$ cat config.mk
export PLATFORM = ihp-sg13g2
export DESIGN_NAME = booth_control_unit
export DESIGN_NICKNAME = d
export VERILOG_FILES = /design/src/rtl/booth_control_unit.sv
export SDC_FILE = /design/constraint.sdc
export NUM_CORES = 1
export LEC_CHECK = 0
export ABC_AREA = 1
export ABC_CLOCK_PERIOD_IN_PS = 1100
export BUFFER_PORTS_ARGS = -buffer_cell sg13g2_buf_4
export CAP_MARGIN = 20
export CELL_PAD_IN_SITES_DETAIL_PLACEMENT = 0
export CELL_PAD_IN_SITES_GLOBAL_PLACEMENT = 1
export CORE_AREA = 20 20 83 86
export DETAILED_ROUTE_END_ITERATION = 10
export DIE_AREA = 0 0 103 106
export GPL_TIMING_DRIVEN = 1
export HOLD_SLACK_MARGIN = 0.08
export PLACE_DENSITY = 0.51
export SYNTH_ARGS = -nofsm -noshare
export SYNTH_HDL_FRONTEND = slang
export SYNTH_SLANG_ARGS = --single-unit
$ cat constraint.sdc
create_clock -name clk -period 1.1 [get_ports clk]
set_input_delay 0.22 -clock clk [delete_from_list [all_inputs] [get_ports clk]]
set_output_delay 0.22 -clock clk [all_outputs]
set_load 0.01 [all_outputs]
$ cat src/rtl/booth_control_unit.sv
// rtl/booth_control_unit.sv - one-hot control FSM for a radix-2 Booth sequential multiplier
//
// Sequences the A/Q/M datapath of a radix-2 Booth multiplier. There is one
// flip-flop per state plus an iteration counter. All control strobes are
// Moore outputs decoded from the state vector.
//
// Optional feature macro: BOOTH_ONEHOT_CHECK_EN
//   defined   : a non-one-hot state vector raises illegal_state, and the
//               next edge forces IDLE and clears cnt
//   undefined : illegal_state is tied low; corrupted states follow the
//               plain per-bit equations
//
// Parameters
//   WIDTH          operand width and number of Booth iterations (>= 2)
//
// Ports
//   clk            rising-edge clock
//   reset          asynchronous active-high reset
//   start          begin a multiplication (sampled only in IDLE)
//   q0, q_minus1   datapath Q[0] / Q[-1] (sampled only in CHECK)
//   load           A<=0, Q<=multiplier, M<=multiplicand, Q[-1]<=0
//   add            A <= A + M
//   sub            A <= A - M
//   shift          arithmetic right shift of {A,Q,Q[-1]}
//   busy           high in every state except IDLE
//   done           one-cycle result-valid strobe
//   state          one-hot {DONE,SHIFT,SUB,ADD,CHECK,LOAD,IDLE}, IDLE = bit 0
//   illegal_state  state vector not one-hot (feature macro only)

module booth_control_unit #(
    parameter int WIDTH = 8
) (
    input  logic       clk,
    input  logic       reset,
    input  logic       start,
    input  logic       q0,
    input  logic       q_minus1,
    output logic       load,
    output logic       add,
    output logic       sub,
    output logic       shift,
    output logic       busy,
    output logic       done,
    output logic [6:0] state,
    output logic       illegal_state
);

    localparam int CW = (WIDTH > 1) ? $clog2(WIDTH) : 1;
    localparam logic [CW-1:0] CNT_LAST = CW'(WIDTH - 1);

    // Bit positions of each state inside the one-hot vector.
    typedef enum logic [2:0] {
        S_IDLE  = 3'd0,
        S_LOAD  = 3'd1,
        S_CHECK = 3'd2,
        S_ADD   = 3'd3,
        S_SUB   = 3'd4,
        S_SHIFT = 3'd5,
        S_DONE  = 3'd6
    } state_bit_e;

    localparam logic [6:0] STATE_RESET = 7'b0000001;

    logic [6:0]    state_q, state_d;
    logic [CW-1:0] cnt_q, cnt_d;
    logic          cnt_last;
    logic          bad_state;

    assign cnt_last = (cnt_q == CNT_LAST);

`ifdef BOOTH_ONEHOT_CHECK_EN
    // Exactly one bit set: non-zero and clearing the lowest set bit leaves zero.
    assign bad_state = (state_q == 7'd0) || ((state_q & (state_q - 7'd1)) != 7'd0);
`else
    assign bad_state = 1'b0;
`endif

    always_ff @(posedge clk or posedge reset) begin
        if (reset) begin
            state_q <= STATE_RESET;
            cnt_q   <= '0;
        end else begin
            state_q <= state_d;
            cnt_q   <= cnt_d;
        end
    end

    // Per-bit next-state equations. Each bit is built independently, so a
    // corrupted vector keeps evolving bit by bit unless recovery is enabled.
    always_comb begin
        state_d = '0;
        cnt_d   = cnt_q;

        state_d[S_IDLE]  = (state_q[S_IDLE] & ~start) | state_q[S_DONE];
        state_d[S_LOAD]  = state_q[S_IDLE] & start;
        state_d[S_CHECK] = state_q[S_LOAD] | (state_q[S_SHIFT] & ~cnt_last);
        state_d[S_ADD]   = state_q[S_CHECK] & ~q0 &  q_minus1;
        state_d[S_SUB]   = state_q[S_CHECK] &  q0 & ~q_minus1;
        state_d[S_SHIFT] = (state_q[S_CHECK] & (q0 == q_minus1))
                         | state_q[S_ADD] | state_q[S_SUB];
        state_d[S_DONE]  = state_q[S_SHIFT] & cnt_last;

        if (state_q[S_LOAD]) begin
            cnt_d = '0;
        end else if (state_q[S_SHIFT]) begin
            cnt_d = cnt_last ? '0 : cnt_q + CW'(1);
        end

        if (bad_state) begin
            state_d = STATE_RESET;
            cnt_d   = '0;
        end
    end

    assign load          = state_q[S_LOAD];
    assign add           = state_q[S_ADD];
    assign sub           = state_q[S_SUB];
    assign shift         = state_q[S_SHIFT];
    assign done          = state_q[S_DONE];
    assign busy          = ~state_q[S_IDLE];
    assign state         = state_q;
    assign illegal_state = bad_state;

endmodule

# After elaboration in Yosys (flattened, before gate mapping)
# Index checks and enable logic that the tools add are counted.
[totals]
in_bits = 5
regBits = 10
wordCells = 27
[op_classes]
eq_ne = 2
n_reduce_logical = 1
mux = 3
n_bitwise = 18
n_addsub = 1
[ops]
columns = ["cell", "n"]
rows = [
  ["1-bit bitwise AND", 9],
  ["3-bit 2-to-1 mux", 3],
  ["1-bit NOT", 5],
  ["1-bit OR", 4],
  ["3-bit by 1-bit adder with 3-bit output, second input constant", 1],
  ["3-bit equality test, second input constant", 1],
  ["2-bit nonzero test", 1],
  ["1-bit equality test", 1],
]

# Depth between registers and ports, before layout
# Gate-level depths: netlist of run 1.
[depth]
ltp_word = 4
depth_mapped = 5

# Least setup slack after synthesis of run 1
# OpenSTA, ideal clock, no wires.
[synth_timing]
path_type = "register to register"
start = "register state_q[5] (netlist: state[5])"
end = "register cnt_q[2]"
setup_time_ns = 0.118
t_required_ns = 0.982
path_stages_with_launch = 5
path_slack_ns = 0.525
period_less_slack_ns = 0.575
t_arrival_ns = 0.457
cell_sequence = "dfrbpq_1 > nand2_2 > nor2b_2 > nor2_2 > nor2_2"
[synth_via]
elab_chain_cells = 1
[synth_lines]
columns = ["element", "line", "text"]
rows = [
  ["start, declared", "64", "logic [6:0] state_q, state_d;"],
  ["start signal, assigned", "83", "state_q <= state_d;"],
  ["2-bit nonzero test (no source line)", "-", ""],
  ["end signal, assigned", "84", "cnt_q <= cnt_d;"],
  ["end, declared", "65", "logic [CW-1:0] cnt_q, cnt_d;"],
]
# Every way passes these cells.
# A chain may end at the register's enable or synchronous reset.

# Final worst setup path of run 1
[layout_timing]
start = "register state_q[1] (netlist: state[1])"
end = "output port load"
[layout_lines]
columns = ["element", "line", "text"]
rows = [
  ["end, declared", "38", "output logic load,"],
]
# No word-level cell between the ends.

==> summary.txt, run 1 <==
Setup path
  • Crit-path max FO: 5
  • Buf/Inv on CP: 1
  • Reg-to-reg startpoint: state[5]
  • Worst path top cell family by delay: flip-flops
  • Slowest stage delay, CP: 260 ps
  • Critical-path top delay cell: dfrbpq_1
  • Data arrival, critical path: 550 ps
  • CP startpoint: state[1]
  • Setup crit end: load
  • Worst EP required: 880 ps
  • Startpoint types: register
  • CP cell instances: buf_4
  • WP depth: 1
  • R2r worst-path depth: 4
  • CP Class: register to output port
  • Crit end category: output port
  • Reg2Reg Setup Slack: 490 ps
  • RR Endpoint: cnt_q[2]

Placed design
  • Post-placement cell area: 1010 µm²
  • # port buffers: 17
  • Placed cell count: 61
  • Dpl hpwl: 1190 µm
  • GPL Wtd Cong: 0.502

Yosys
  • Synth area leaders: dfrbpq_1 (61%), inv_1 (6.1%), buf_1 (5.5%)
  • Avg Cell Area, Syn: 16.3 µm²
  • Synth Instances: 49
  • Netlist cell types: 16
  • Seq/Total Area, Yosys: 61.4%
  • Synthesis Warnings: 1
  • Leading area contributor after synthesis: dfrbpq_1
  • Yosys top cell area share: 61.4%
  • Post-Syn Area: 798 µm²
  • Seq cells post-synth: 10
  • Mapped Nets: 54

Pwr
  • P_leak: 176 nW
  • Power per cell area: 1070 nW/µm²
  • Power, Total: 0.00111 W
  • Max VDD drop: 0.00425 V

GRT
  • Total GRT Usage: 2.04%
  • First-pass GRT wire length: 2150 µm
  • Antenna violations before repair: 0
  • Number of global-route vias before repair: 366
  • Largest net degree at the start of global routing: 8
  • Overflow after GRT: 0

Cells and area
  • Commonest non-fill, non-tap cells in the layout: buf_4 (17), dfrbpq_1 (10), inv_1 (9)
  • Post-route cell area: 1040 µm²
  • Layout cell share with drive strength beyond 1: 43.8%
  • Antenna diode count: 0
  • Most common cell after layout, fill and taps aside: buf_4
  • NumNets Final: 71
  • Cell Count, Final, Fillers Out: 64
  • Synthesis-to-layout area growth: 29.8%

Detailed routing
  • Vias: 303
  • Post-route antenna net violation count: 0
  • Drt drc: 0
  • DRT Pass-1 Iters: 4
  • Initial drt markers: 7
  • Detailed Route WL: 1360 µm
  • Vias per inst: 4.73
  • Wire per inst: 21.2 µm

Run status
  • Outcome: finished, final reports clean

Floorplan
  • Core area: 3770 µm²
  • N_taps: 0
  • # rows: 16
  • Ports: 19
  • Die height: 106 µm
  • Die area: 10900 µm²
  • Initial Util: 21.2%
  • Die width: 103 µm

Timing
  • Worst slew pin tran: 172 ps
  • Relative slew slack: 93.1%
  • RSZ-0062 raised after global routing: no
  • Skew final: 1.51 ps
  • Final Hold Viols: 0
  • Part of the cycle the worst path needs: 69.8%
  • TNS Setup: 0 ps
  • Slew Viols, Final: 0
  • Max-fanout violation count: 0
  • Endpoints failing setup: 0
  • Min Tclk post-route: 768 ps
  • Fmax: 1300 MHz

Clock network
  • Setup Buffers After CTS: 0
  • Clk buf depth: 2
  • CTS sink count: 10
  • Root buf cell: buf_2
  • Post-CTS Resized: 0
  • TritonCTS clock tree: built
  • Hold bufs inserted after CTS: 0
  • Htree depth: 1
  • Clock buffer count from CTS: 3
  • Worst-Skew Late Latency: 150 ps
  • Worst-path clk slew: 50 ps

Hold path
  • HP Class: primary input to register
  • Hold-critical path depth: 3

Job
  • Maxcap violations: 0
-- synthesized netlist by cell type, drive strengths merged --
cell type / number
dfrbpq: 10
nand2: 7
nor3: 2
a21oi: 1
tielo: 1
nand3: 1
nor2: 8
o21ai: 1
nor2b: 1
nand2b: 1
inv: 10
buf: 6
-- state kept, by name (all words and copies together) (netlist names) --
signal	cells
cnt_q	3
state	7
-- cell families (layout without fill, tap and decap cells) --
kind of cell | after synthesis | in the layout | share of synthesized area, %
and+or+nand+nor | 20 | 20 | 23.0
other | 1 | 1 | 0.909
DFF | 10 | 10 | 61.4
AOI/OAI and AO/OA | 2 | 2 | 2.27
buffers and inverters | 16 | 31 | 12.5
-- worst min-delay path by stage --
stage	start	endpoint	slack, ps
final	start	state[1]	220
after global routing	start	state[1]	220
after CTS	start	state[1]	220
after detailed placement	state[0]	state[1]	260
after global placement	state[0]	state[1]	270
after floorplan	state[6]	state[0]	270
-- routing by layer --
layer / track usage [%] / vias up / routed length, µm
Metal2: 3.91 / 124 / 595
Metal5: 0 / - / 0
Metal4: 0 / 0 / 10
Metal3: 4.18 / 4 / 750
Metal1: - / 175 / -
-- area by class of cell --
| type | instances | area (µm²) |
|---|---|---|
| flip-flops and latches | 10 | 490 |
| clock buffers | 3 | 27.2 |
| tie cells | 1 | 7.26 |
| repair buffers | 18 | 254 |
| multi-input cells | 22 | 201 |
| fillers | 266 | 2740 |
| inverters | 10 | 56.2 |
-- through the flow --
step / hold slack [ps] / worst slack (ps) / util, %
CTS: 216 / 315 / 27.5
global route: 221 / 282 / 27.5
finish: 220 / 332 / 27.5
floorplan: 266 / 525 / -
global placement: 266 / 355 / 26.7
detailed placement: 258 / 353 / 26.7
-- power by group --
part           internal [W]  switching, W
Sequential         0.000641     0.0000574
Clock             0.0000540     0.0000655
Combinational      0.000165      0.000126
Note: power is estimated with default switching activity, not from simulation.
==> run 2, diff against run 1 <==
--- a/config.mk
+++ b/config.mk
@@ -6,7 +6,7 @@
 export NUM_CORES = 1
 export LEC_CHECK = 0
 export ABC_AREA = 1
-export ABC_CLOCK_PERIOD_IN_PS = 1100
+export ABC_CLOCK_PERIOD_IN_PS = 800
 export BUFFER_PORTS_ARGS = -buffer_cell sg13g2_buf_4
 export CAP_MARGIN = 20
 export CELL_PAD_IN_SITES_DETAIL_PLACEMENT = 0
==> constraint.sdc (replaced) <==
create_clock -name clk -period 0.8 [get_ports clk]
set_input_delay 0.16 -clock clk [delete_from_list [all_inputs] [get_ports clk]]
set_output_delay 0.16 -clock clk [all_outputs]
set_load 0.01 [all_outputs]
==> run 2 against run 1 <==
Compared with the run above:
- final area increased by 1.6%
- total power increased by 38%
- critical path type unchanged
- worst hold slack got worse by 61 ps
- largest cell class unchanged
- global-route usage about the same
- critical endpoint unchanged
- final cell count unchanged
==> summary.txt, run 2 (synthesis results as in run 1) <==
Setup path
  • RR Endpoint: cnt_q[2]
  • Worst path top cell family by delay: flip-flops
  • Slowest stage delay, CP: 250 ps (about the same)
  • Critical-path top delay cell: dfrbpq_1
  • Crit-path max FO: 5 (unchanged)
  • Reg-to-reg startpoint: state[5]
  • Reg2Reg Setup Slack: 180 ps (-310 ps)
  • Crit end category: output port
  • Buf/Inv on CP: 1 (unchanged)
  • R2r worst-path depth: 4 (unchanged)
  • Data arrival, critical path: 530 ps (-20 ps)
  • Startpoint types: register
  • Worst EP required: 640 ps (-240 ps)
  • CP Class: register to output port
  • CP cell instances: buf_4

Clock network
  • Clock buffer count from CTS: 3 (unchanged)
  • Worst-Skew Late Latency: 150 ps (about the same)
  • Setup Buffers After CTS: 0 (unchanged)
  • Root buf cell: buf_2
  • Hold bufs inserted after CTS: 0 (unchanged)
  • CTS sink count: 10 (unchanged)
  • Htree depth: 1 (unchanged)
  • Clk buf depth: 2 (unchanged)
  • TritonCTS clock tree: built
  • Worst-path clk slew: 50 ps (about the same)
  • Post-CTS Resized: 0 (unchanged)

Detailed routing
  • Highest routed layer: Metal4
  • Initial drt markers: 16 (+9)
  • Metal3 routed WL: 744 µm (-0.80%)
  • Metal2 wire length: 576 µm (-3.2%)
  • Vias: 306 (+0.99%)
  • Post-route antenna net violation count: 0 (unchanged)
  • Wire per inst: 20.8 µm (-2.0%)
  • Drt drc: 0 (unchanged)
  • Detailed Route WL: 1330 µm (-2.0%)
  • Metal4 WL: 8 µm (-20%)
  • Vias per inst: 4.78 (+0.99%)
  • DRT Pass-1 Iters: 2 (-2)

Floorplan
  • # rows: 16 (unchanged)
  • Core area: 3770 µm² (unchanged)
  • Die area: 10900 µm² (unchanged)
  • Die width: 103 µm (unchanged)
  • Ports: 19 (unchanged)
  • Initial Util: 21.2% (unchanged)
  • Die height: 106 µm (unchanged)
  • N_taps: 0 (unchanged)

Timing
  • Relative slew slack: 95.3% (+2.2 points)
  • Worst slew pin tran: 118 ps (-54.4 ps)
  • Skew final: 1.28 ps (-0.238 ps)
  • Min Tclk post-route: 694 ps
  • Max-fanout violation count: 0 (unchanged)
  • Endpoints failing setup: 0 (unchanged)
  • RSZ-0062 raised after global routing: no
  • Setup ws final: 106 ps (-226 ps)
  • Fmax: 1440 MHz
  • Final Hold Viols: 0 (unchanged)
  • TNS Setup: 0 ps (unchanged)
  • Part of the cycle the worst path needs: 86.7%
  • Slew Viols, Final: 0 (unchanged)

Hold path
  • HP Class: primary input to register
  • Hold Startpoint: start
  • Hold-critical path depth: 3 (unchanged)
  • Hold endpoint: state[1]

Pwr
  • Switching Fraction: 22.5% (about the same)
  • Max VDD drop: 0.00672 V (+58%)
  • P_leak: 177 nW (+0.33%)
  • Power, Total: 0.00153 W (+38%)
  • Clock network power share: 11.1% (+0.3 points)
  • Logic pwr share: 26.2% (about the same)
  • Power per cell area: 1450 nW/µm² (+36%)
  • Part of the power in registers: 62.7% (-0.3 points)
  • NetSw: 0.000344 W (+38%)
  • P_int: 0.00119 W (+38%)

Run status
  • Outcome: finished, final reports clean

GRT
  • Antenna violations before repair: 0 (unchanged)
  • First-pass GRT wire length: 2320 µm (+7.7%)
  • Largest net degree at the start of global routing: 8 (unchanged)
  • Number of global-route vias before repair: 373 (+1.9%)
  • Overflow after GRT: 0 (unchanged)
  • Total GRT Usage: 2.08% (+0.039 points)

Cells and area
  • Max FFs per register: 7 (unchanged)
  • Antenna diode count: 0 (unchanged)
  • Commonest non-fill, non-tap cells in the layout: buf_4 (17), dfrbpq_1 (10), inv_1 (9)
  • Layout cell share with drive strength beyond 1: 45.3% (+1.6 points)
  • Most common cell after layout, fill and taps aside: buf_4
  • Synthesis-to-layout area growth: 31.8%
  • Fill cells: 260 (-2.3%)
  • NumNets Final: 71 (unchanged)

Placed design
  • # port buffers: 17 (unchanged)
  • Place WS: 195 ps (-157 ps)
  • GPL Wtd Cong: 0.510 (+1.7%)
  • Dpl hpwl: 1130 µm (-5.1%)

Job
  • Maxcap violations: 0 (unchanged)
## run 2: changes by cell type in the layout (fill, tap and decap cells not counted)
cell / previous run / this run
buf_1: 1 / 0
buf_8: 0 / 1
## run 2: through the flow
stage	util, %	instance area [µm²]	hold WS, ps	instances
after global placement	27.2	1030	264	61
after detailed placement	27.2	1030	256	61
after CTS	27.9	1050	156	64
after floorplan	-	798	252	49
final	27.9	1050	159	64
after global routing	27.9	1050	173	64
## run 2: worst max-delay path by stage
stage / from / endpoint / slack, ps / depth (start not counted)
after floorplan: state[5] / cnt_q[2] / 220 / 4
after global routing: state[1] / load / 70 / 1
after detailed placement: state[5] / cnt_q[2] / 200 / 4
after global placement: state[5] / cnt_q[2] / 200 / 4
after CTS: state[1] / load / 90 / 1
final: state[1] / load / 110 / 1
## run 2: power groups by stage
stage | sequential [W] | combinational, W | clock (W)
after floorplan | 0.000968 | 0.000214 | 0
after global placement | 0.000973 | 0.000419 | 0
after detailed placement | 0.000972 | 0.000411 | 0
after CTS | 0.000963 | 0.000412 | 0.000175
after global routing | 0.000979 | 0.000453 | 0.000187
final | 0.000960 | 0.000401 | 0.000169
## run 2: layer usage
metal	track usage [%]	vias up
Metal1	-	175
Metal2	4.28	129
Metal3	4.05	2
Metal4	0	0
Metal5	0	-
## run 2: cell type report
type	instances	area [µm²]	area share [%]
clock buffer	3	27.2	2.59
tie	1	7.26	0.690
inverter	10	56.2	5.34
multi-input combinational	22	201	19.1
sequential	10	490	46.6
timing repair buffer	18	270	25.7
==> run 3, diff against run 2 <==
==> constraint.sdc (replaced) <==
create_clock -name clk -period 0.8 [get_ports clk]
set_input_delay 0.08 -clock clk [delete_from_list [all_inputs] [get_ports clk]]
set_output_delay 0.08 -clock clk [all_outputs]
set_load 0.01 [all_outputs]
==> run 3 against run 2 <==
Compared with the run above:
- die area stayed put
- final area grew 3.1%
- clock skew is 3.7 ps higher
- combinational power is 1% higher
- utilization is 0.87 points higher
- via count rose by 2.6%
- sequential power barely moved
- non-clock buffer count is 2 higher
- critical path type is now primary input to register
- count of clock-buffer cells in the layout is the same
==> summary.txt, run 3 (synthesis results as in run 1) <==
Hold path
  • HP Class: primary input to register

Timing
  • Final Hold Viols: 0 (unchanged)
  • Part of the cycle the worst path needs: 83.7% (-3.1 points)
  • Fmax: 1490 MHz (+3.7%)
  • Max-fanout violation count: 0 (unchanged)
  • Worst slew pin tran: 144 ps (+25.9 ps)
  • Skew final: 4.93 ps (+3.66 ps)
  • RSZ-0062 raised after global routing: no
  • Min Tclk post-route: 669 ps (-24.6 ps)
  • Relative slew slack: 94.3% (-1.0 points)
  • TNS Setup: 0 ps (unchanged)
  • Endpoints failing setup: 0 (unchanged)
  • Slew Viols, Final: 0 (unchanged)

Detailed routing
  • Metal2 wire length: 593 µm (+3.0%)
  • Metal4 WL: 15 µm (+88%)
  • Metal3 routed WL: 735 µm (-1.2%)
  • DRT Pass-1 Iters: 2 (unchanged)
  • Detailed Route WL: 1340 µm (+1.1%)
  • Post-route antenna net violation count: 0 (unchanged)
  • Vias: 314 (+2.6%)
  • Highest routed layer: Metal4
  • Initial drt markers: 8 (-8)
  • Drt drc: 0 (unchanged)
  • Vias per inst: 4.76 (-0.50%)
  • Wire per inst: 20.4 µm (-1.9%)

Setup path
  • Crit-path max FO: 2 (-3)
  • Critical-path top delay cell: dlygate4sd3_1
  • Data arrival, critical path: 720 ps (+190 ps)
  • Buf/Inv on CP: 3 (+2)
  • CP cell instances: dlygate4sd3_1, buf_4, inv_1, nand2_1, nand3_1, nand2_1
  • Slowest stage delay, CP: 350 ps (+100 ps)
  • Startpoint types: primary input
  • Worst EP required: 850 ps (+210 ps)
  • Reg2Reg Setup Slack: 190 ps (about the same)
  • Worst path top cell family by delay: buffers and inverters
  • CP Class: primary input to register
  • Most frequent CP cell: nand2_1
  • Crit end category: register

Cells and area
  • Antenna diode count: 0 (unchanged)
  • Layout cell share with drive strength beyond 1: 43.9% (-1.4 points)
  • NumNets Final: 73 (+2.8%)
  • Commonest non-fill, non-tap cells in the layout: buf_4 (17), dfrbpq_1 (10), inv_1 (9)
  • Fill cells: 245 (-5.8%)
  • Max FFs per register: 7 (unchanged)
  • Synthesis-to-layout area growth: 35.9%
  • Most common cell after layout, fill and taps aside: buf_4

Floorplan
  • Die width: 103 µm (unchanged)
  • Initial Util: 21.2% (unchanged)
  • Core area: 3770 µm² (unchanged)
  • Die height: 106 µm (unchanged)
  • # rows: 16 (unchanged)
  • Die area: 10900 µm² (unchanged)
  • Ports: 19 (unchanged)
  • N_taps: 0 (unchanged)

Clock network
  • TritonCTS clock tree: built
  • Post-CTS Resized: 0 (unchanged)
  • Clock buffer count from CTS: 3 (unchanged)
  • Root buf cell: buf_2
  • Worst-path clk slew: 60 ps (about the same)
  • CTS sink count: 10 (unchanged)
  • Setup Buffers After CTS: 0 (unchanged)
  • Worst-Skew Late Latency: 160 ps (about the same)
  • Htree depth: 1 (unchanged)
  • Clk buf depth: 2 (unchanged)
  • Hold bufs inserted after CTS: 1 (+1)

Pwr
  • P_int: 0.00119 W (+0.42%)
  • Power, Total: 0.00154 W (+0.66%)
  • Part of the power in registers: 62.3% (-0.4 points)
  • Power per cell area: 1420 nW/µm² (-2.4%)
  • NetSw: 0.000349 W (+1.5%)
  • Switching Fraction: 22.7% (+0.19 points)
  • Logic pwr share: 26.4% (+0.2 points)
  • Clock network power share: 11.3% (+0.2 points)
  • Max VDD drop: 0.00298 V (-56%)
  • P_leak: 178 nW (+0.68%)

Placed design
  • Dpl hpwl: 1130 µm (+0.23%)
  • GPL Wtd Cong: 0.513 (+0.65%)
  • # port buffers: 17 (unchanged)

Job
  • Maxcap violations: 0 (unchanged)

GRT
  • First-pass GRT wire length: 2170 µm (-6.5%)
  • Overflow after GRT: 0 (unchanged)
  • Largest net degree at the start of global routing: 7 (-1)
  • Total GRT Usage: 1.97% (-0.11 points)
  • Number of global-route vias before repair: 352 (-5.6%)
  • Antenna violations before repair: 0 (unchanged)

Run status
  • Outcome: finished, final reports clean
run 3: worst paths after layout:
check,end,start,cells past startpoint
min,state[3],q_minus1,3
min in group asynchronous,state[6],reset,2
max reg2reg,cnt_q[2],state[5],4
max,state[5],q0,6
min reg2reg,state[1],state[0],1
max in group asynchronous,state[4],reset,3
run 3: through the flow:
stage / instance area, µm² / utilization, % / setup WS, ps / std cells / hold WS (ps)
6_report: 1090 / 28.7 / 131 / 66 / 87.6
5_1_grt: 1090 / 28.7 / 96.4 / 66 / 89.8
4_1_cts: 1070 / 28.3 / 163 / 65 / 80.4
3_5_place_dp: 1030 / 27.2 / 198 / 61 / 246
3_3_place_gp: 1030 / 27.2 / 203 / 61 / 245
2_1_floorplan: 798 / - / 225 / 49 / 172
run 3: power by group through the flow:
stage	registers (W)	clock network [W]	logic, W
2_1_floorplan	0.000968	0	0.000214
3_3_place_gp	0.000973	0	0.000420
3_5_place_dp	0.000972	0	0.000411
4_1_cts	0.000963	0.000181	0.000415
5_1_grt	0.000979	0.000194	0.000458
6_report	0.000960	0.000174	0.000407
run 3: final cells by class:
class | count | area (µm²) | area share [%]
inverters | 10 | 56.2 | 5.18
tie cells | 1 | 7.26 | 0.669
repair buffers | 20 | 303 | 27.9
multi-input cells | 22 | 201 | 18.6
clock buffers | 3 | 27.2 | 2.51
flip-flops and latches | 10 | 490 | 45.2
run 3: metal layers:
metal,up-vias,global-route usage (%)
Metal5,-,0
Metal4,0,0
Metal3,4,3.49
Metal2,131,4.55
Metal1,179,-
run 3: worst reg2reg max path, delay by kind of cell (launching register included):
family | cells | stage delay (ps)
AND/OR/NAND/NOR | 4 | 270
flip-flops | 1 | 250
